Note: the PDK is modified. The flow below ran on IHP SG13G2 with a modified .lib file, in which the cells' delays, pin capacitances and power were randomly rescaled. The results are therefore not those of the original IHP SG13G2. The other PDK files (.lef, .gds, wire RC) are unchanged.

## src/rtl/esp_uart_pkg.sv

```systemverilog
// Shared constants and types for the esp_uart link (TX and RX halves).
package esp_uart_pkg;

  localparam int unsigned DefaultClksPerBit = 16;
  localparam int unsigned FifoDepth         = 16;
  localparam int unsigned FifoAw            = 4;

  typedef enum logic [1:0] {
    StIdle  = 2'd0,
    StStart = 2'd1,
    StData  = 2'd2,
    StStop  = 2'd3
  } tx_state_e;

  function automatic logic [FifoAw-1:0] idx_inc(input logic [FifoAw-1:0] idx);
    return idx + FifoAw'(1);
  endfunction

endpackage

```

## src/rtl/esp_uart_txfifo.sv

```systemverilog
// 16x8 transmit FIFO; one slot is sacrificed so full/empty come straight from the indices.
module esp_uart_txfifo
  import esp_uart_pkg::*;
(
  input  logic       clk,
  input  logic       rst,
  input  logic       wr_en,
  input  logic [7:0] wrdata,
  input  logic       rd_en,
  output logic [7:0] rddata,
  output logic       full,
  output logic       empty
);

  logic [7:0]        mem_q [FifoDepth];
  logic [FifoAw-1:0] wridx_q, wridx_d;
  logic [FifoAw-1:0] rdidx_q, rdidx_d;
  logic              push, pop;

  assign empty  = (wridx_q == rdidx_q);
  assign full   = (idx_inc(wridx_q) == rdidx_q);
  assign rddata = mem_q[rdidx_q];

  // Full is judged on the pre-edge indices, so a same-cycle pop never frees a slot early.
  assign push = wr_en && !full;
  assign pop  = rd_en && !empty;

  always_comb begin
    wridx_d = wridx_q;
    rdidx_d = rdidx_q;
    if (push) wridx_d = idx_inc(wridx_q);
    if (pop)  rdidx_d = idx_inc(rdidx_q);
  end

  always_ff @(posedge clk) begin
    if (rst) begin
      wridx_q <= '0;
      rdidx_q <= '0;
    end else begin
      wridx_q <= wridx_d;
      rdidx_q <= rdidx_d;
    end
  end

  // Storage needs no reset: clearing the indices discards the contents.
  always_ff @(posedge clk) begin
    if (push) mem_q[wridx_q] <= wrdata;
  end

endmodule

```

## src/rtl/esp_uart_tx.sv

```systemverilog
// ESP32 UART transmitter: FIFO-buffered 8N1 serializer, LSB first, gated by CTS at frame start.
module esp_uart_tx
  import esp_uart_pkg::*;
#(
  parameter int unsigned CLKS_PER_BIT = DefaultClksPerBit
) (
  input  logic       clk,
  input  logic       rst,
  input  logic [7:0] wrdata,
  input  logic       wr_en,
  output logic       full,
  output logic       empty,
  output logic       busy,
  input  logic       esp_cts_n,
  output logic       esp_txd
);

  localparam int unsigned BaudW = (CLKS_PER_BIT > 1) ? $clog2(CLKS_PER_BIT) : 1;
  localparam logic [BaudW-1:0] BaudLast = BaudW'(CLKS_PER_BIT - 1);

  tx_state_e        state_q, state_d;
  logic [BaudW-1:0] baud_cnt_q, baud_cnt_d;
  logic [2:0]       bit_cnt_q, bit_cnt_d;
  logic [7:0]       shreg_q, shreg_d;
  logic             txd_q, txd_d;
  logic             cts_meta_q, cts_sync_q;

  logic       cts_ok;
  logic       pop;
  logic [7:0] head;
  logic       bit_end;
  logic       load_ok;

  esp_uart_txfifo u_fifo (
    .clk    (clk),
    .rst    (rst),
    .wr_en  (wr_en),
    .wrdata (wrdata),
    .rd_en  (pop),
    .rddata (head),
    .full   (full),
    .empty  (empty)
  );

  // Synchronizer resets to "not clear" so nothing starts before CTS is really seen.
  always_ff @(posedge clk) begin
    if (rst) begin
      cts_meta_q <= 1'b1;
      cts_sync_q <= 1'b1;
    end else begin
      cts_meta_q <= esp_cts_n;
      cts_sync_q <= cts_meta_q;
    end
  end

  assign cts_ok  = !cts_sync_q;
  assign bit_end = (baud_cnt_q == BaudLast);
  assign load_ok = !empty && cts_ok;

  always_comb begin
    state_d    = state_q;
    baud_cnt_d = baud_cnt_q;
    bit_cnt_d  = bit_cnt_q;
    shreg_d    = shreg_q;
    pop        = 1'b0;

    if (state_q != StIdle) baud_cnt_d = bit_end ? '0 : baud_cnt_q + BaudW'(1);

    unique case (state_q)
      StIdle: begin
        if (load_ok) begin
          pop        = 1'b1;
          shreg_d    = head;
          baud_cnt_d = '0;
          bit_cnt_d  = '0;
          state_d    = StStart;
        end
      end
      StStart: begin
        if (bit_end) state_d = StData;
      end
      StData: begin
        if (bit_end) begin
          shreg_d   = shreg_q >> 1;
          bit_cnt_d = bit_cnt_q + 3'd1;
          if (bit_cnt_q == 3'd7) state_d = StStop;
        end
      end
      StStop: begin
        // Chain straight into the next start bit when allowed, so streams have no idle gap.
        if (bit_end) begin
          if (load_ok) begin
            pop        = 1'b1;
            shreg_d    = head;
            baud_cnt_d = '0;
            bit_cnt_d  = '0;
            state_d    = StStart;
          end else begin
            state_d = StIdle;
          end
        end
      end
      default: state_d = StIdle;
    endcase

    unique case (state_d)
      StStart: txd_d = 1'b0;
      StData:  txd_d = shreg_d[0];
      default: txd_d = 1'b1;
    endcase
  end

  always_ff @(posedge clk) begin
    if (rst) begin
      state_q    <= StIdle;
      baud_cnt_q <= '0;
      bit_cnt_q  <= '0;
      shreg_q    <= '0;
      txd_q      <= 1'b1;
    end else begin
      state_q    <= state_d;
      baud_cnt_q <= baud_cnt_d;
      bit_cnt_q  <= bit_cnt_d;
      shreg_q    <= shreg_d;
      txd_q      <= txd_d;
    end
  end

  assign esp_txd = txd_q;
  assign busy    = !empty || (state_q != StIdle);

endmodule
```

## config.mk

```make
export PLATFORM = ihp-sg13g2
export DESIGN_NAME = esp_uart_tx
export DESIGN_NICKNAME = d
export VERILOG_FILES = /design/src/rtl/esp_uart_pkg.sv /design/src/rtl/esp_uart_txfifo.sv /design/src/rtl/esp_uart_tx.sv
export SDC_FILE = /design/constraint.sdc
export NUM_CORES = 1
export LEC_CHECK = 0
export ABC_AREA = 1
export ABC_CLOCK_PERIOD_IN_PS = 1500
export BUFFER_PORTS_ARGS = -buffer_cell sg13g2_buf_2
export CAP_MARGIN = 10
export CORE_MARGIN = 20
export CORE_UTILIZATION = 30
export CTS_BUF_LIST = sg13g2_buf_4 sg13g2_buf_8
export CTS_CLUSTER_DIAMETER = 40
export CTS_CLUSTER_SIZE = 7
export DETAILED_ROUTE_END_ITERATION = 7
export LIB_FILES = /design/modified/sg13g2_stdcell_typ_1p20V_25C.lib
export SLEW_MARGIN = 20
export SYNTH_ARGS = -nofsm -noshare
export SYNTH_HDL_FRONTEND = slang
export SYNTH_SLANG_ARGS = --single-unit
```

## constraint.sdc

```tcl
create_clock -name clk -period 1.5 [get_ports clk]
set_input_delay 0.075 -clock clk [delete_from_list [all_inputs] [get_ports clk]]
set_output_delay 0.075 -clock clk [all_outputs]
set_load 0.02 [all_outputs]
```

## ihp-sg13g2_excerpts/config.mk

```make
# Some lines of ihp-sg13g2/config.mk
# The design's config.mk overrides what is set with ?=.
export DONT_USE_CELLS += \
sg13g2_lgcp_1 \
sg13g2_sighold \
sg13g2_slgcp_1 \
sg13g2_dfrbp_2
export CORE_MARGIN ?= 17.5
export PLACE_DENSITY ?= 0.65
export MIN_ROUTING_LAYER    ?= Metal2
export MAX_ROUTING_LAYER    ?= Metal5
```

## ihp-sg13g2_excerpts/tech.lef

```lef
# Some lines of ihp-sg13g2/lef/sg13g2_tech.lef
LAYER Metal1
  TYPE ROUTING ;
  DIRECTION HORIZONTAL ;
  PITCH 0.42 ;
  WIDTH 0.16 ;
END Metal1
LAYER Metal2
  TYPE ROUTING ;
  DIRECTION VERTICAL ;
  PITCH 0.48 ;
  WIDTH 0.20 ;
END Metal2
LAYER Metal3
  TYPE ROUTING ;
  DIRECTION HORIZONTAL ;
  PITCH 0.42 ;
  WIDTH 0.20 ;
END Metal3
LAYER Metal4
  TYPE ROUTING ;
  DIRECTION VERTICAL ;
  PITCH 0.48 ;
  WIDTH 0.20 ;
END Metal4
LAYER Metal5
  TYPE ROUTING ;
  DIRECTION HORIZONTAL ;
  PITCH 0.42 ;
  WIDTH 0.20 ;
END Metal5
# Some lines of ihp-sg13g2/lef/sg13g2_stdcell.lef
SITE CoreSite
  CLASS CORE ;
  SIZE 0.48 BY 3.78 ;
END CoreSite
```

## ihp-sg13g2_excerpts/setRC.tcl

```tcl
# Some lines of ihp-sg13g2/setRC.tcl
# Resistance in kohm and capacitance in pF, per um of wire. Final timing uses extracted values instead.
set_layer_rc -layer Metal2 -resistance 2.53519E-03 -capacitance 1.69121E-04
set_layer_rc -layer Metal3 -resistance 1.54329E-03 -capacitance 1.82832E-04
set_layer_rc -layer Metal4 -resistance 6.31424E-04 -capacitance 1.66454E-04
set_layer_rc -layer Metal5 -resistance 6.84051E-04 -capacitance 8.57431E-05
set_wire_rc -signal -resistance 2.07259E-03 -capacitance 1.73072E-04
set_wire_rc -clock -resistance 2.48603E-03 -capacitance 1.44812E-04
```

## ihp-sg13g2_excerpts/modified/cells.lib

```liberty
/* Modified .lib (not the original IHP SG13G2 values) */
/* Excerpt of the modified library that the flow read. It holds, for a selection of cell families,
   the type with the most instances after synthesis of the first run. It also covers part of the
   worst setup path after layout of the first run. Some of that path's arcs have their delay table,
   with only the index points near the path's slews and loads. The other tables are samples, cut to
   their first index points. Everything else is left out. */
/* /design/modified/sg13g2_stdcell_typ_1p20V_25C.lib (modified) */
library (sg13g2_stdcell_typ_1p20V_25C) {
  delay_model : table_lookup;
  capacitive_load_unit (1,pf);
  leakage_power_unit : "1pW";
  time_unit : "1ns";
  voltage_unit : "1V";
  nom_voltage : 1.2;
  power_lut_template (POWER_7x7ds1) {
    variable_1 : input_transition_time;
    variable_2 : total_output_net_capacitance;
  }
  lu_table_template (TIMING_DELAY_7x7ds1) {
    variable_1 : input_net_transition;
    variable_2 : total_output_net_capacitance;
  }
  power_lut_template (passive_POWER_7x1ds1) {
    variable_1 : input_transition_time;
  }
  cell (sg13g2_a21oi_1) {
    area : 9.072;
    cell_leakage_power : 178.584;
    pin (Y) {
      direction : "output";
      function : "!((A1*A2)+B1)";
      max_capacitance : 0.3;
      timing () {
        related_pin : "A1";
        timing_sense : negative_unate;
        timing_type : combinational;
        cell_rise (TIMING_DELAY_7x7ds1) {
          index_1 ("0.0186, 0.0966, 0.174");
          index_2 ("0.001, 0.0234");
          values ( \
            "0.0581686, 0.221592", \
            "0.0900833, 0.261841", \
            "0.107553, 0.29568" \
          );
        }
      }
    }
    pin (A1) {
      direction : "input";
      capacitance : 0.00280295;
    }
    pin (A2) {
      direction : "input";
      capacitance : 0.00283603;
    }
    pin (B1) {
      direction : "input";
      capacitance : 0.00267681;
    }
  }
  cell (sg13g2_and2_1) {
    area : 9.072;
    cell_leakage_power : 327.512;
    pin (X) {
      direction : "output";
      function : "(A*B)";
      max_capacitance : 0.3;
      timing () {
        related_pin : "A";
        timing_sense : positive_unate;
        timing_type : combinational;
        cell_rise (TIMING_DELAY_7x7ds1) {
          index_1 ("0.0186, 0.0966, 0.174");
          index_2 ("0.001, 0.0234, 0.039");
          values ( \
            "0.0914905, 0.186413, 0.246723", \
            "0.135912, 0.232178, 0.292383", \
            "0.165063, 0.262469, 0.322986" \
          );
        }
      }
    }
    pin (A) {
      direction : "input";
      capacitance : 0.00284767;
    }
    pin (B) {
      direction : "input";
      capacitance : 0.00284045;
    }
  }
  cell (sg13g2_buf_1) {
    area : 7.2576;
    cell_leakage_power : 257.039;
    pin (X) {
      direction : "output";
      function : "A";
      max_capacitance : 0.3;
    }
    pin (A) {
      direction : "input";
      capacitance : 0.00212759;
    }
  }
  cell (sg13g2_buf_2) {
    area : 9.072;
    pin (X) {
      direction : "output";
      function : "A";
      max_capacitance : 0.6;
      timing () {
        related_pin : "A";
        timing_sense : positive_unate;
        timing_type : combinational;
        cell_rise (TIMING_DELAY_7x7ds1) {
          index_1 ("0.0186, 0.0966, 0.174");
          index_2 ("0.001, 0.0468, 0.078");
          values ( \
            "0.0470974, 0.10601, 0.142772", \
            "0.0785471, 0.138367, 0.17509", \
            "0.0988957, 0.15996, 0.196739" \
          );
        }
      }
    }
    pin (A) {
      direction : "input";
      capacitance : 0.0024621;
    }
  }
  cell (sg13g2_dfrbpq_1) {
    area : 48.9888;
    cell_leakage_power : 1209.92;
    pin (Q) {
      direction : "output";
      function : "IQ";
      max_capacitance : 0.3;
      timing () {
        related_pin : "CLK";
        timing_sense : non_unate;
        timing_type : rising_edge;
        cell_rise (TIMING_DELAY_7x7ds1) {
          index_1 ("0.0186, 0.0966");
          index_2 ("0.0234, 0.039, 0.0648");
          values ( \
            "0.217125, 0.259575, 0.330007", \
            "0.254508, 0.297071, 0.367153" \
          );
        }
      }
    }
    pin (CLK) {
      direction : "input";
      capacitance : 0.00340671;
      internal_power () {
        rise_power (passive_POWER_7x1ds1) {
          index_1 ("0.0186, 0.0966");
          values ( \
            "0.00961072, 0.00927463" \
          );
        }
      }
    }
    pin (D) {
      direction : "input";
      capacitance : 0.00174613;
    }
    pin (RESET_B) {
      direction : "input";
      capacitance : 0.00625659;
    }
    ff (IQ,IQN) {
      clear : "RESET_B'";
      clocked_on : "CLK";
      next_state : "D";
    }
  }
  cell (sg13g2_inv_1) {
    area : 5.4432;
    cell_leakage_power : 140.497;
    pin (Y) {
      direction : "output";
      function : "!(A)";
      max_capacitance : 0.3;
      timing () {
        related_pin : "A";
        timing_sense : negative_unate;
        timing_type : combinational;
        cell_fall (TIMING_DELAY_7x7ds1) {
          index_1 ("0.0966, 0.174, 0.3294");
          index_2 ("0.001, 0.0234, 0.039");
          values ( \
            "0.0404779, 0.120207, 0.158592", \
            "0.0514149, 0.154933, 0.200095", \
            "0.0652475, 0.206897, 0.265157" \
          );
        }
      }
    }
    pin (A) {
      direction : "input";
      capacitance : 0.00252336;
    }
  }
  cell (sg13g2_nand2_1) {
    area : 7.2576;
    cell_leakage_power : 162.491;
    pin (Y) {
      direction : "output";
      function : "!(A*B)";
      max_capacitance : 0.3;
      timing () {
        related_pin : "A";
        timing_sense : negative_unate;
        timing_type : combinational;
        cell_fall (TIMING_DELAY_7x7ds1) {
          index_1 ("0.0186, 0.0966");
          index_2 ("0.001, 0.0234, 0.039");
          values ( \
            "0.0286418, 0.117935, 0.178489", \
            "0.0502846, 0.157319, 0.218668" \
          );
        }
      }
      internal_power () {
        related_pin : "B";
        rise_power (POWER_7x7ds1) {
          index_1 ("0.0186, 0.0966");
          index_2 ("0.001, 0.0234, 0.039");
          values ( \
            "0.0010358, 0.00111414, 0.00110104", \
            "0.000954796, 0.00104186, 0.00104462" \
          );
        }
      }
    }
    pin (A) {
      direction : "input";
      capacitance : 0.00288593;
    }
    pin (B) {
      direction : "input";
      capacitance : 0.00297812;
    }
  }
  cell (sg13g2_nand2_2) {
    area : 10.8864;
    pin (Y) {
      direction : "output";
      function : "!(A*B)";
      max_capacitance : 0.6;
      timing () {
        related_pin : "B";
        timing_sense : negative_unate;
        timing_type : combinational;
        cell_fall (TIMING_DELAY_7x7ds1) {
          index_1 ("0.0186, 0.0966, 0.174");
          index_2 ("0.001, 0.0468, 0.078");
          values ( \
            "0.0318628, 0.126526, 0.189693", \
            "0.0544877, 0.161645, 0.225493", \
            "0.06719, 0.191618, 0.258358" \
          );
        }
      }
    }
    pin (A) {
      direction : "input";
      capacitance : 0.00559162;
    }
    pin (B) {
      direction : "input";
      capacitance : 0.00571313;
    }
  }
  cell (sg13g2_nor2_1) {
    area : 7.2576;
    cell_leakage_power : 144.287;
    pin (Y) {
      direction : "output";
      function : "!(A+B)";
      max_capacitance : 0.3;
      timing () {
        related_pin : "A";
        timing_sense : negative_unate;
        timing_type : combinational;
        cell_rise (TIMING_DELAY_7x7ds1) {
          index_1 ("0.0186, 0.0966");
          index_2 ("0.001, 0.0234, 0.039");
          values ( \
            "0.0432063, 0.178105, 0.270577", \
            "0.0675789, 0.210161, 0.302945" \
          );
        }
      }
    }
    pin (A) {
      direction : "input";
      capacitance : 0.0031319;
    }
    pin (B) {
      direction : "input";
      capacitance : 0.00300663;
    }
  }
  cell (sg13g2_o21ai_1) {
    area : 9.072;
    cell_leakage_power : 138.038;
    pin (Y) {
      direction : "output";
      function : "!((A1+A2)*B1)";
      max_capacitance : 0.3;
      timing () {
        related_pin : "A1";
        timing_sense : negative_unate;
        timing_type : combinational;
        cell_rise (TIMING_DELAY_7x7ds1) {
          index_1 ("0.0186, 0.0966, 0.174");
          index_2 ("0.001, 0.0234");
          values ( \
            "0.051468, 0.172193", \
            "0.0734182, 0.197145", \
            "0.0876907, 0.218499" \
          );
        }
      }
      internal_power () {
        related_pin : "B1";
        rise_power (POWER_7x7ds1) {
          index_1 ("0.0186, 0.0966, 0.174");
          index_2 ("0.001, 0.0234");
          values ( \
            "0.00167436, 0.0021821", \
            "0.00152273, 0.00194875", \
            "0.00166932, 0.00180573" \
          );
        }
      }
    }
    pin (A1) {
      direction : "input";
      capacitance : 0.00354013;
    }
    pin (A2) {
      direction : "input";
      capacitance : 0.00350763;
    }
    pin (B1) {
      direction : "input";
      capacitance : 0.00337011;
    }
  }
  cell (sg13g2_tiehi) {
    area : 7.2576;
    cell_leakage_power : 70.8406;
    pin (L_HI) {
      direction : "output";
      function : "1";
    }
  }
  cell (sg13g2_xnor2_1) {
    area : 14.5152;
    cell_leakage_power : 325.261;
    pin (Y) {
      direction : "output";
      function : "!(A^B)";
      max_capacitance : 0.3;
      timing () {
        related_pin : "B";
        timing_sense : non_unate;
        timing_type : combinational;
        cell_fall (TIMING_DELAY_7x7ds1) {
          index_1 ("0.0966, 0.174");
          index_2 ("0.001, 0.0234");
          values ( \
            "0.0533492, 0.137118", \
            "0.0658251, 0.161699" \
          );
        }
      }
    }
    pin (A) {
      direction : "input";
      capacitance : 0.00624019;
    }
    pin (B) {
      direction : "input";
      capacitance : 0.00564802;
    }
  }
}
```

The following results are with the modified .lib, not the original.
# Word level (Yosys, flattened, before mapping)
# Memory sizes are Yosys's and may differ from the RTL's. A register that Yosys moved wholly into a read port is not among the register bits.
# Cells that the tools add are included.
# classes
addsub	4
n_eq_ne	11
muxes	28
reduce_logical	11
# ops
op	n
2-to-1 mux 4 bit	6
2-to-1 mux 8 bit	3
one-hot mux 8 bit (3 select lines)	1
adder 4 x 1 -> 4 bit, second input constant	3
2-to-1 mux 2 bit	5
2-to-1 mux 3 bit	3
one-hot mux 3 bit (3 select lines)	1
== test 4 bit	2
one-hot mux 2 bit (4 select lines)	1
one-hot mux 4 bit (2 select lines)	1
== test 2 bit, second input constant	3
2-to-1 mux 1 bit	5
== test 2 x 1 -> 1 bit, second input constant	2
== test 4 bit, second input constant	1
inequality test 2 bit, second input constant	2
one-hot mux 1 bit (2 select lines)	2
adder 3 x 1 -> 3 bit, second input constant	1
== test 3 bit, second input constant	1
logical AND 1 bit	3
logical NOT 1 bit	3
AND reduction 3 bit	1
nonzero test 3 bit	1
logical NOT 2 bit	1
nonzero test 2 bit	1
logical OR 1 bit	1
# totals
ff_bits	28
ram_bits	128
input_bits	12
out_inout_bits	4
elab_cells	65
memories	1
# mem_list
memory	words	word_bits	read_ports	rd_clocked_by_memory_dff	write_ports	line	source
u_fifo.mem_q	16	8	1	1	1	esp_uart_txfifo.sv:15	logic [7:0] mem_q [FifoDepth];

# Depth between registers and ports, before layout
# Gate-level depths: netlist of the first run.
# logic_depth
word_depth	9
ltp_mapped	12
depth_no_buf	10

# Hierarchy
# A second synthesis of the first run with hierarchy kept.
# unflattened
hier_cells	1119
hier_area_um2	16540.0
# modules_own_cells
module	n_inst	cells_each	area_each_um2	seq_area_each_um2
esp_uart_txfifo	1	960	14409.9	6858.4
esp_uart_tx	1	159	2130.1	979.8

# Worst setup path before layout of the first run
# No wires, ideal clock.
# synth_timing
path_kind	reg-to-reg
start	register u_fifo.wridx_q[1]
end	memory u_fifo.mem_q[7][0]
arrival_ns	1.028
required_ns	1.379
slack_ns	0.351
stages_incl_launch_ff	11
path_buffers	2
synth_period_minus_slack_ns	1.149
cell_sequence	dfrbpq_1 -> buf_8 -> nand2_2 -> nor2_1 -> xnor2_1 -> nand3_1 -> nand2_2 -> nor2_2 -> nand2_2 -> buf_8 -> o21ai_1
# synth_via
elab_chain_cells	6
# synth_lines
element	line	source
start: declaration	esp_uart_txfifo.sv:16	logic [FifoAw-1:0] wridx_q, wridx_d;
start signal: assignment	esp_uart_txfifo.sv:40	wridx_q <= wridx_d;
adder 4 x 1 -> 4 bit	esp_uart_pkg.sv:16	return idx + FifoAw'(1);
== test 4 bit	esp_uart_txfifo.sv:21	assign full = (idx_inc(wridx_q) == rdidx_q);
logical NOT 1 bit	esp_uart_txfifo.sv:25	assign push = wr_en && !full;
logical AND 1 bit	esp_uart_txfifo.sv:25	
2-to-1 mux 1 bit	esp_uart_txfifo.sv:47	if (push) mem_q[wridx_q] <= wrdata;
2-to-1 mux 1 bit (implied by the code)	esp_uart_txfifo.sv:47	
end: declaration	esp_uart_txfifo.sv:15	
# Several ways; a longest one is shown, not always the timed one.

# Worst setup path after layout of the first run
# layout_timing
start	register u_fifo.wridx_q[2]
end	memory u_fifo.mem_q[14][6]
# Same word-level chain as after synthesis.

# Use of the excerpt's cells after synthesis of the first run
# synth_cells_by_type
lib_cell	n	total_area_um2
nand2_1	267	1937.8
o21ai_1	162	1469.7
dfrbpq_1	160	7838.2
inv_1	100	544.3
a21oi_1	51	462.7
buf_1	47	341.1
nor2_1	42	304.8
nand2_2	22	239.5
buf_2	15	136.1
xnor2_1	10	145.2
and2_1	3	27.2
tiehi	1	7.3
other types (12)	176	1712.8
total	1056	15166.6

# Worst setup path after layout of the first run, arc by arc
# Loads are pin plus wire capacitance. Wire resistance can move a delay away from a plain table lookup.
# layout_path_start
path_kind	reg-to-reg
launch_clock_arrival_ns	0.2447
# layout_path_arcs
lib_cell	arc	edge_in_out	input_wire_delay_ns	input_transition_ns	load_pF	arc_delay_ns	t_out_ns
dfrbpq_1	CLK -> Q	rise -> rise	0.0000	0.0217	0.0305	0.2377	0.4824
inv_1	A -> Y	rise -> fall	0.0005	0.1268	0.0076	0.0710	0.5539
nor2_1	A -> Y	fall -> rise	0.0000	0.0489	0.0101	0.1084	0.6624
xnor2_1	B -> Y	rise -> fall	0.0001	0.1066	0.0046	0.0686	0.7310
nand3_1	B -> Y	fall -> rise	0.0000	0.0376	0.0139	0.0712	0.8023
nand2_2	B -> Y	rise -> fall	0.0002	0.0717	0.0301	0.1124	0.9148
nor3_1	C -> Y	fall -> rise	0.0005	0.0967	0.0052	0.1219	1.0373
buf_2	A -> X	rise -> rise	0.0001	0.1143	0.0303	0.1212	1.1586
buf_2	A -> X	rise -> rise	0.0010	0.0613	0.0443	0.1197	1.2793
nand2_2	B -> Y	rise -> fall	0.0014	0.0834	0.0328	0.1233	1.4040
nand2_1	A -> Y	fall -> rise	0.0003	0.1080	0.0060	0.0621	1.4664
nand2_1	A -> Y	rise -> fall	0.0001	0.0475	0.0024	0.0425	1.5089
# layout_capture
arrival_ns	1.5089
required_ns	1.6309
slack_ns	0.1220

The following results are with the modified .lib, not the original.
==> results of run 1 <==
Yosys cell counts, drive strengths merged:
master	n	area (sq um)
inv	103	566
nand4	1	10.9
nor4	2	21.8
nand2b	12	109
nand3	115	1040
xnor2	10	145
buf	72	668
nor3	21	198
nor2	45	337
and2	3	27.2
nand3b	1	12.7
o21ai	162	1470
nand2	289	2180
nor2b	8	72.6
tiehi	1	7.26
a21oi	51	463
dfrbpq	160	7840
power by group:
part           switching [uW]  internal [uW]
Clock                    1390           1920
Sequential                139           5480
Combinational             481            191
worst min-delay path by stage:
| stage | endpoint | depth (start not counted) |
|---|---|---|
| after floorplan | cts_meta_q | 1 |
| after detailed placement | cts_meta_q | 2 |
| final | u_fifo.mem_q[9][7] | 3 |
| after global routing | u_fifo.mem_q[8][7] | 3 |
| after CTS | u_fifo.mem_q[12][7] | 3 |
| after global placement | cts_meta_q | 2 |
critical path, cell delays in order, from the launching register on:
cell and delay [ps]:
dfrbpq_1 240, inv_1 70, nor2_1 110, xnor2_1 70, nand3_1 70, nand2_2 110
nor3_1 120, buf_2 120, buf_2 120, nand2_2 120, nand2_1 60, nand2_1 40
registers in the layout (all words and copies together) (netlist names), named ones only:
name,cells
u_fifo.mem_q,128
shreg_q,8
baud_cnt_q,4
u_fifo.rdidx_q,4
u_fifo.wridx_q,4
bit_cnt_q,3
state_q,2
cts_meta_q,1
cts_sync_q,1
esp_txd,1
through the flow:
step | cell area [sq um] | TNS (ps) | hold slack (ps) | setup slack [ps]
after global routing | 18000 | -40.6 | 11.8 | -14.2
final | 18000 | 0 | 38.2 | 122
after floorplan | 16300 | 0 | 170 | 351
after CTS | 18000 | 0 | 7.10 | 71.4
after global placement | 16800 | 0 | 228 | 126
after detailed placement | 16800 | 0 | 234 | 81.4
kinds of logic after synthesis:
group | synth area share, %
buffers and inverters | 8.13
and+or+nand+nor | 26.4
DFF | 51.7
other | 0.0479
xor gates and xnor gates | 0.957
AOI/OAI and AO/OA | 12.7
area by class of cell:
type	instances	area, sq um	share of cell area, %
clock buffers	49	1160	6.42
repair buffers	132	1180	6.54
inverters	103	566	3.15
flip-flops and latches	160	7840	43.6
tie cells	160	1160	6.45
multi-input cells	720	6090	33.8
layer usage:
metal / vias up / global-route usage [%]
Metal4: 2 / 0.0619
Metal5: - / 0
Metal2: 3180 / 13.2
Metal3: 148 / 10.5
Metal1: 3915 / -
repair_timing:
action,CTS,global route
endpoints found under the setup margin,0,39
setup buffers,0,4
gates resized for setup,0,3
hold buffers,1,0
endpoints found under the hold margin,1,0
==> metrics.md, run 1 <==
| Metric | Value |
|---|---|
| Status | finished, violations left |
| Violations in the final reports | max-fanout violations |
| Pleak | 2.65 uW |
| PortBufs | 15 |
| Detail Route Antenna Nets | 0 |
| Worst EP required | 1630 ps |
| Pre-Repair DR Iteration Count | 4 |
| CP arrival | 1510 ps |
| GR Util All Layers | 5.90% |
| IO Pins | 16 |
| Worst setup path end | u_fifo.mem_q[14][6] |
| Critical path class | flip-flop to flip-flop |
| WL/cell | 22.9 um |
| Share of layout cells above drive strength 1 | under 10% |
| Initial Utilization | 30.8% |
| Hold Crit Class | primary input to flip-flop |
| Max-cap violation count | 0 |
| R2R Path Start | u_fifo.wridx_q[2] |
| GP Congestion | 0.470 |
| Worst Setup SP | u_fifo.wridx_q[2] |
| Fmax | 726 MHz |
| Placement Rows | 58 |
| Post-route Metal2 wirelength | 14.6 mm |
| Layout fillers | 3,247 |
| Post-Route WL | 30.3 mm |
| Worst reg2reg path depth | 11 |
| Htree depth | 5 |
| Commonest non-fill, non-tap cell in the layout | nand2_1 |
| CTS Root Cell | buf_8 |
| Die area | 70,100 sq um |
| Crit Path Max Fanout | 8 |
| Final hold vios | 0 |
| Slew Limit Fails | 0 |
| Later-pin clock latency in the skew report | between 200 and 300 ps |
| Post-synthesis sequential element count | 160 |
| Synthesized netlist cell count | 1,056 |
| Setup-failing EPs final | 0 |
| Post-route minimum period | ~1400 ps |
| Layout area overhead | 18.6% |
| Vias per cell | 5.47 |
| CTS buffer count | 49 |
| Antenna diodes | 0 |
| Reg clk slew, reported paths | 20 ps |
| DRC violations left | 0 |
| Final Skew | 6.72 ps |
| Sink Count | 160 |
| Total Power | 9610 uW |
| Yosys cell types | 24 |
| Avg Cell Area, Syn | 14.4 sq um |
| R2R Path End | u_fifo.mem_q[14][6] |
| First-pass GRT wire length | 47.9 mm |
| Vias post-DR | 7,245 |
| Max-fanout violation count | 1 |
| Most frequent cells in the layout | 267 x nand2_1, 162 x o21ai_1, 160 x tiehi |
| Dpl hpwl | 23.0 mm |
| Ys Warns | 1 |
| Iter 0 DRT Violations | 368 |
| Hold path start | wrdata[7] |
| GR Overflow Total | 0 |
| CP Launch Type | flip-flop |
| Vias in the first global route | 7,417 |
| Crit end category | flip-flop |
| Die W | ~260 um |
| Wire length on Metal3 | 14.8 mm |
| Final Non-Filler Cells | 1,324 |
| Worst R2R Setup Slack | 120 ps |
| Share of the yosys chip area belonging to registers | approximately half |
| Period utilization | 91.9% |
| PD cells | 534 nW/um^2 |
| N_taps | 0 |
| Initial antenna violation count | 0 |
| Largest net degree at the start of global routing | 17 |
| Worst-margin pin slew | 326 ps |
| Routed Metal4 length | 810 um |
| DP Cell Count | roughly 1,300 |
| Core ar. | 49,300 sq um |
| Max layer used | Metal5 |
| Core Util, Final | 36.5% |
| Maximum clock insertion buffer count | 3 |
| Relative slew slack | 87.0% |
| Netlist Area Pre-Place | 15,200 sq um |
| Post-layout nets | 1,338 |
| Peak VDD IR | 0.0232 V |
| Die Y | 265 um |
| CTS tree | done |
(Power assumes the default switching activity.)
==> inputs of run 2 (changes only) <==
--- a/config.mk
+++ b/config.mk
@@ -6,7 +6,7 @@
 export NUM_CORES = 1
 export LEC_CHECK = 0
 export ABC_AREA = 1
-export ABC_CLOCK_PERIOD_IN_PS = 1500
+export ABC_CLOCK_PERIOD_IN_PS = 1540
 export BUFFER_PORTS_ARGS = -buffer_cell sg13g2_buf_2
 export CAP_MARGIN = 10
 export CORE_MARGIN = 20
@@ -16,6 +16,7 @@
 export CTS_CLUSTER_SIZE = 7
 export DETAILED_ROUTE_END_ITERATION = 7
 export LIB_FILES = /design/modified/sg13g2_stdcell_typ_1p20V_25C.lib
+export REMOVE_ABC_BUFFERS = 1
 export SLEW_MARGIN = 20
 export SYNTH_ARGS = -nofsm -noshare
 export SYNTH_HDL_FRONTEND = slang
==> constraint.sdc (replaced) <==
create_clock -name clk -period 1.54 [get_ports clk]
set_input_delay 0.077 -clock clk [delete_from_list [all_inputs] [get_ports clk]]
set_output_delay 0.077 -clock clk [all_outputs]
set_load 0.02 [all_outputs]
The following results are with the modified .lib, not the original.
==> metrics.md, run 2 (synthesis gave the netlist of run 1 again) <==
| Metric | Value |
|---|---|
| Layout area overhead | 17.7% |
| CTS Root Cell | buf_8 |
| Reg clk slew, reported paths | around 20 ps |
| Die W | approximately 260 um |
| DRC violations left | 0 |
| CP arrival | roughly 1500 ps |
| WL/cell | 23.0 um |
| WHS Path Cells | 3 |
| IO Pins | 16 |
| Later-pin clock latency in the skew report | 240 ps |
| Slew Limit Fails | 0 |
| PortBufs | 15 |
| Worst EP required | approximately 1700 ps |
| Worst R2R Setup Slack | between 150 and 200 ps |
| Postcts setup bufs | 0 |
| R2R Path End | u_fifo.mem_q[5][7] |
| Final Non-Filler Cells | roughly 1,300 |
| Crit end category | flip-flop |
| Final Skew | 5.11 ps |
| Peak VDD IR | about 0.0082 V |
| Post-Route WL | 30.2 mm |
| Kind of cell adding the most delay to the critical path | simple AND/OR/NAND/NOR gates |
| Sink Count | 160 |
| Hold path start | wrdata[0] |
| PD cells | about 520 nW/um^2 |
| Pre-CTS setup slack | 103 ps |
| Total Power | 9310 uW |
| Critical path class | flip-flop to flip-flop |
| Placement Rows | 58 |
| Iter 0 DRT Violations | 387 |
| Maximum clock insertion buffer count | 3 |
| Vias per cell | between 5 and 6 |
| Largest net degree at the start of global routing | 17 |
| R2R Path Start | u_fifo.wridx_q[1] |
| Final hold vios | 0 |
| Initial Utilization | just over 30% |
| RSZ-0062 raised after global routing | no |
| Max reg flops | 128 |
| First-pass GRT wire length | around 48 mm |
| Initial antenna violation count | 0 |
| Antenna diodes | 0 |
| Violations in the final reports | max-fanout violations |
| GP Congestion | 0.466 |
| Max-cap violation count | 0 |
| Crit-path max cell delay | 220 ps |
| Smallest setup slack after layout | 165 ps |
| Crit Path Max Fanout | 8 |
| Share of layout cells above drive strength 1 | 8.92% |
| GR Util All Layers | 5.79% |
| Max-fanout violation count | 1 |
| Core ar. | between 40,000 and 50,000 sq um |
| Post-layout nets | 1,326 |
| CTS tree | done |
| Hold Crit Class | primary input to flip-flop |
| DP Cell Count | ~1,300 |
| Setup-failing EPs final | 0 |
| Layout fillers | 3,247 |
| Worst reg2reg path depth | 11 |
| Most frequent cells in the layout | 267 x nand2_1, 162 x o21ai_1, 160 x tiehi |
| Post-route minimum period | 1380 ps |
| Commonest non-fill, non-tap cell in the layout | nand2_1 |
| Fmax | 727 MHz |
| Pleak | 2.65 uW |
| Status | finished, violations left |
| GR Overflow Total | 0 |
| Die area | 70,100 sq um |
| Crit-path cells | nand2_2, nor2_2, xnor2_1, nand3_1, nand2_2, nor3_1, buf_8, buf_8, buf_1, nand3_1, nand2_1 |
| Largest Register | u_fifo.mem_q |
| Setup TNS | 0 ps |
| Worst path bufs/invs | 3 |
| Hold endpoint | u_fifo.mem_q[1][0] |
| Vias in the first global route | 7,304 |
| CP Launch Type | flip-flop |
| WHS | 40.7 ps |
| Detail Route Antenna Nets | 0 |
| Worst-margin pin slew | 313 ps |
| Period utilization | 89.3% |
| Htree depth | 5 |
| Slowest-stage cell, CP | dfrbpq_1 |
| Pre-Repair DR Iteration Count | 5 |
| Relative slew slack | 87.5% |
| N_taps | 0 |
| Top Registers | u_fifo.mem_q (128), shreg_q (8) |
| Dpl hpwl | 22.8 mm |
| CTS buffer count | 49 |
| Vias post-DR | 7,291 |
| Die Y | 265 um |
[run 2: worst max-delay path by stage]
stage,startpoint,end,slack (ps),cells past startpoint
CTS,u_fifo.wridx_q[0],u_fifo.mem_q[4][0],90,11
global route,u_fifo.wridx_q[1],u_fifo.mem_q[4][6],20,11
detailed placement,u_fifo.wridx_q[0],u_fifo.mem_q[4][0],100,11
floorplan,flip-flop,shreg_q[5],-850,10
global placement,u_fifo.wridx_q[0],u_fifo.mem_q[4][4],140,11
finish,u_fifo.wridx_q[1],u_fifo.mem_q[5][7],160,11
[run 2: repair_timing]
action	in CTS	in global routing
endpoints found under the setup margin	0	58
endpoints found under the hold margin	1	0
hold buffers	1	0
resized for setup	0	2
[run 2: worst min-delay path: stages]
cell     delay, ps
buf_2           80
nand3_1         50
nand2_1         40
[run 2: power breakdown]
group          internal (uW)  switching [uW]  total [uW]
registers               5340             134        5470
logic                    182             467         649
clock network           1870            1320        3190
total                   7390            1920        9310
[run 2: routing by layer]
metal / up-vias / routed length [um] / global-route usage [%]
Metal5: - / 39 / 0
Metal4: 2 / 1130 / 0.204
Metal3: 154 / 13700 / 9.80
Metal2: 3236 / 15300 / 13.5
Metal1: 3899 / - / -
[run 2: layout make-up]
| class | instances | area [sq um] | share of cell area (%) |
|---|---|---|---|
| tie | 160 | 1160 | 6.50 |
| clock buffer | 49 | 1160 | 6.47 |
| timing repair buffer | 120 | 1040 | 5.82 |
| sequential | 160 | 7840 | 43.9 |
| multi-input combinational | 720 | 6090 | 34.1 |
| inverter | 103 | 566 | 3.17 |
[run 2: through the flow]
stage | area, sq um | utilization [%]
finish | 17900 | 36.3
global route | 17900 | 36.3
CTS | 17800 | 36.2
detailed placement | 16700 | 33.9
global placement | 16700 | 33.9
floorplan | 15700 | -
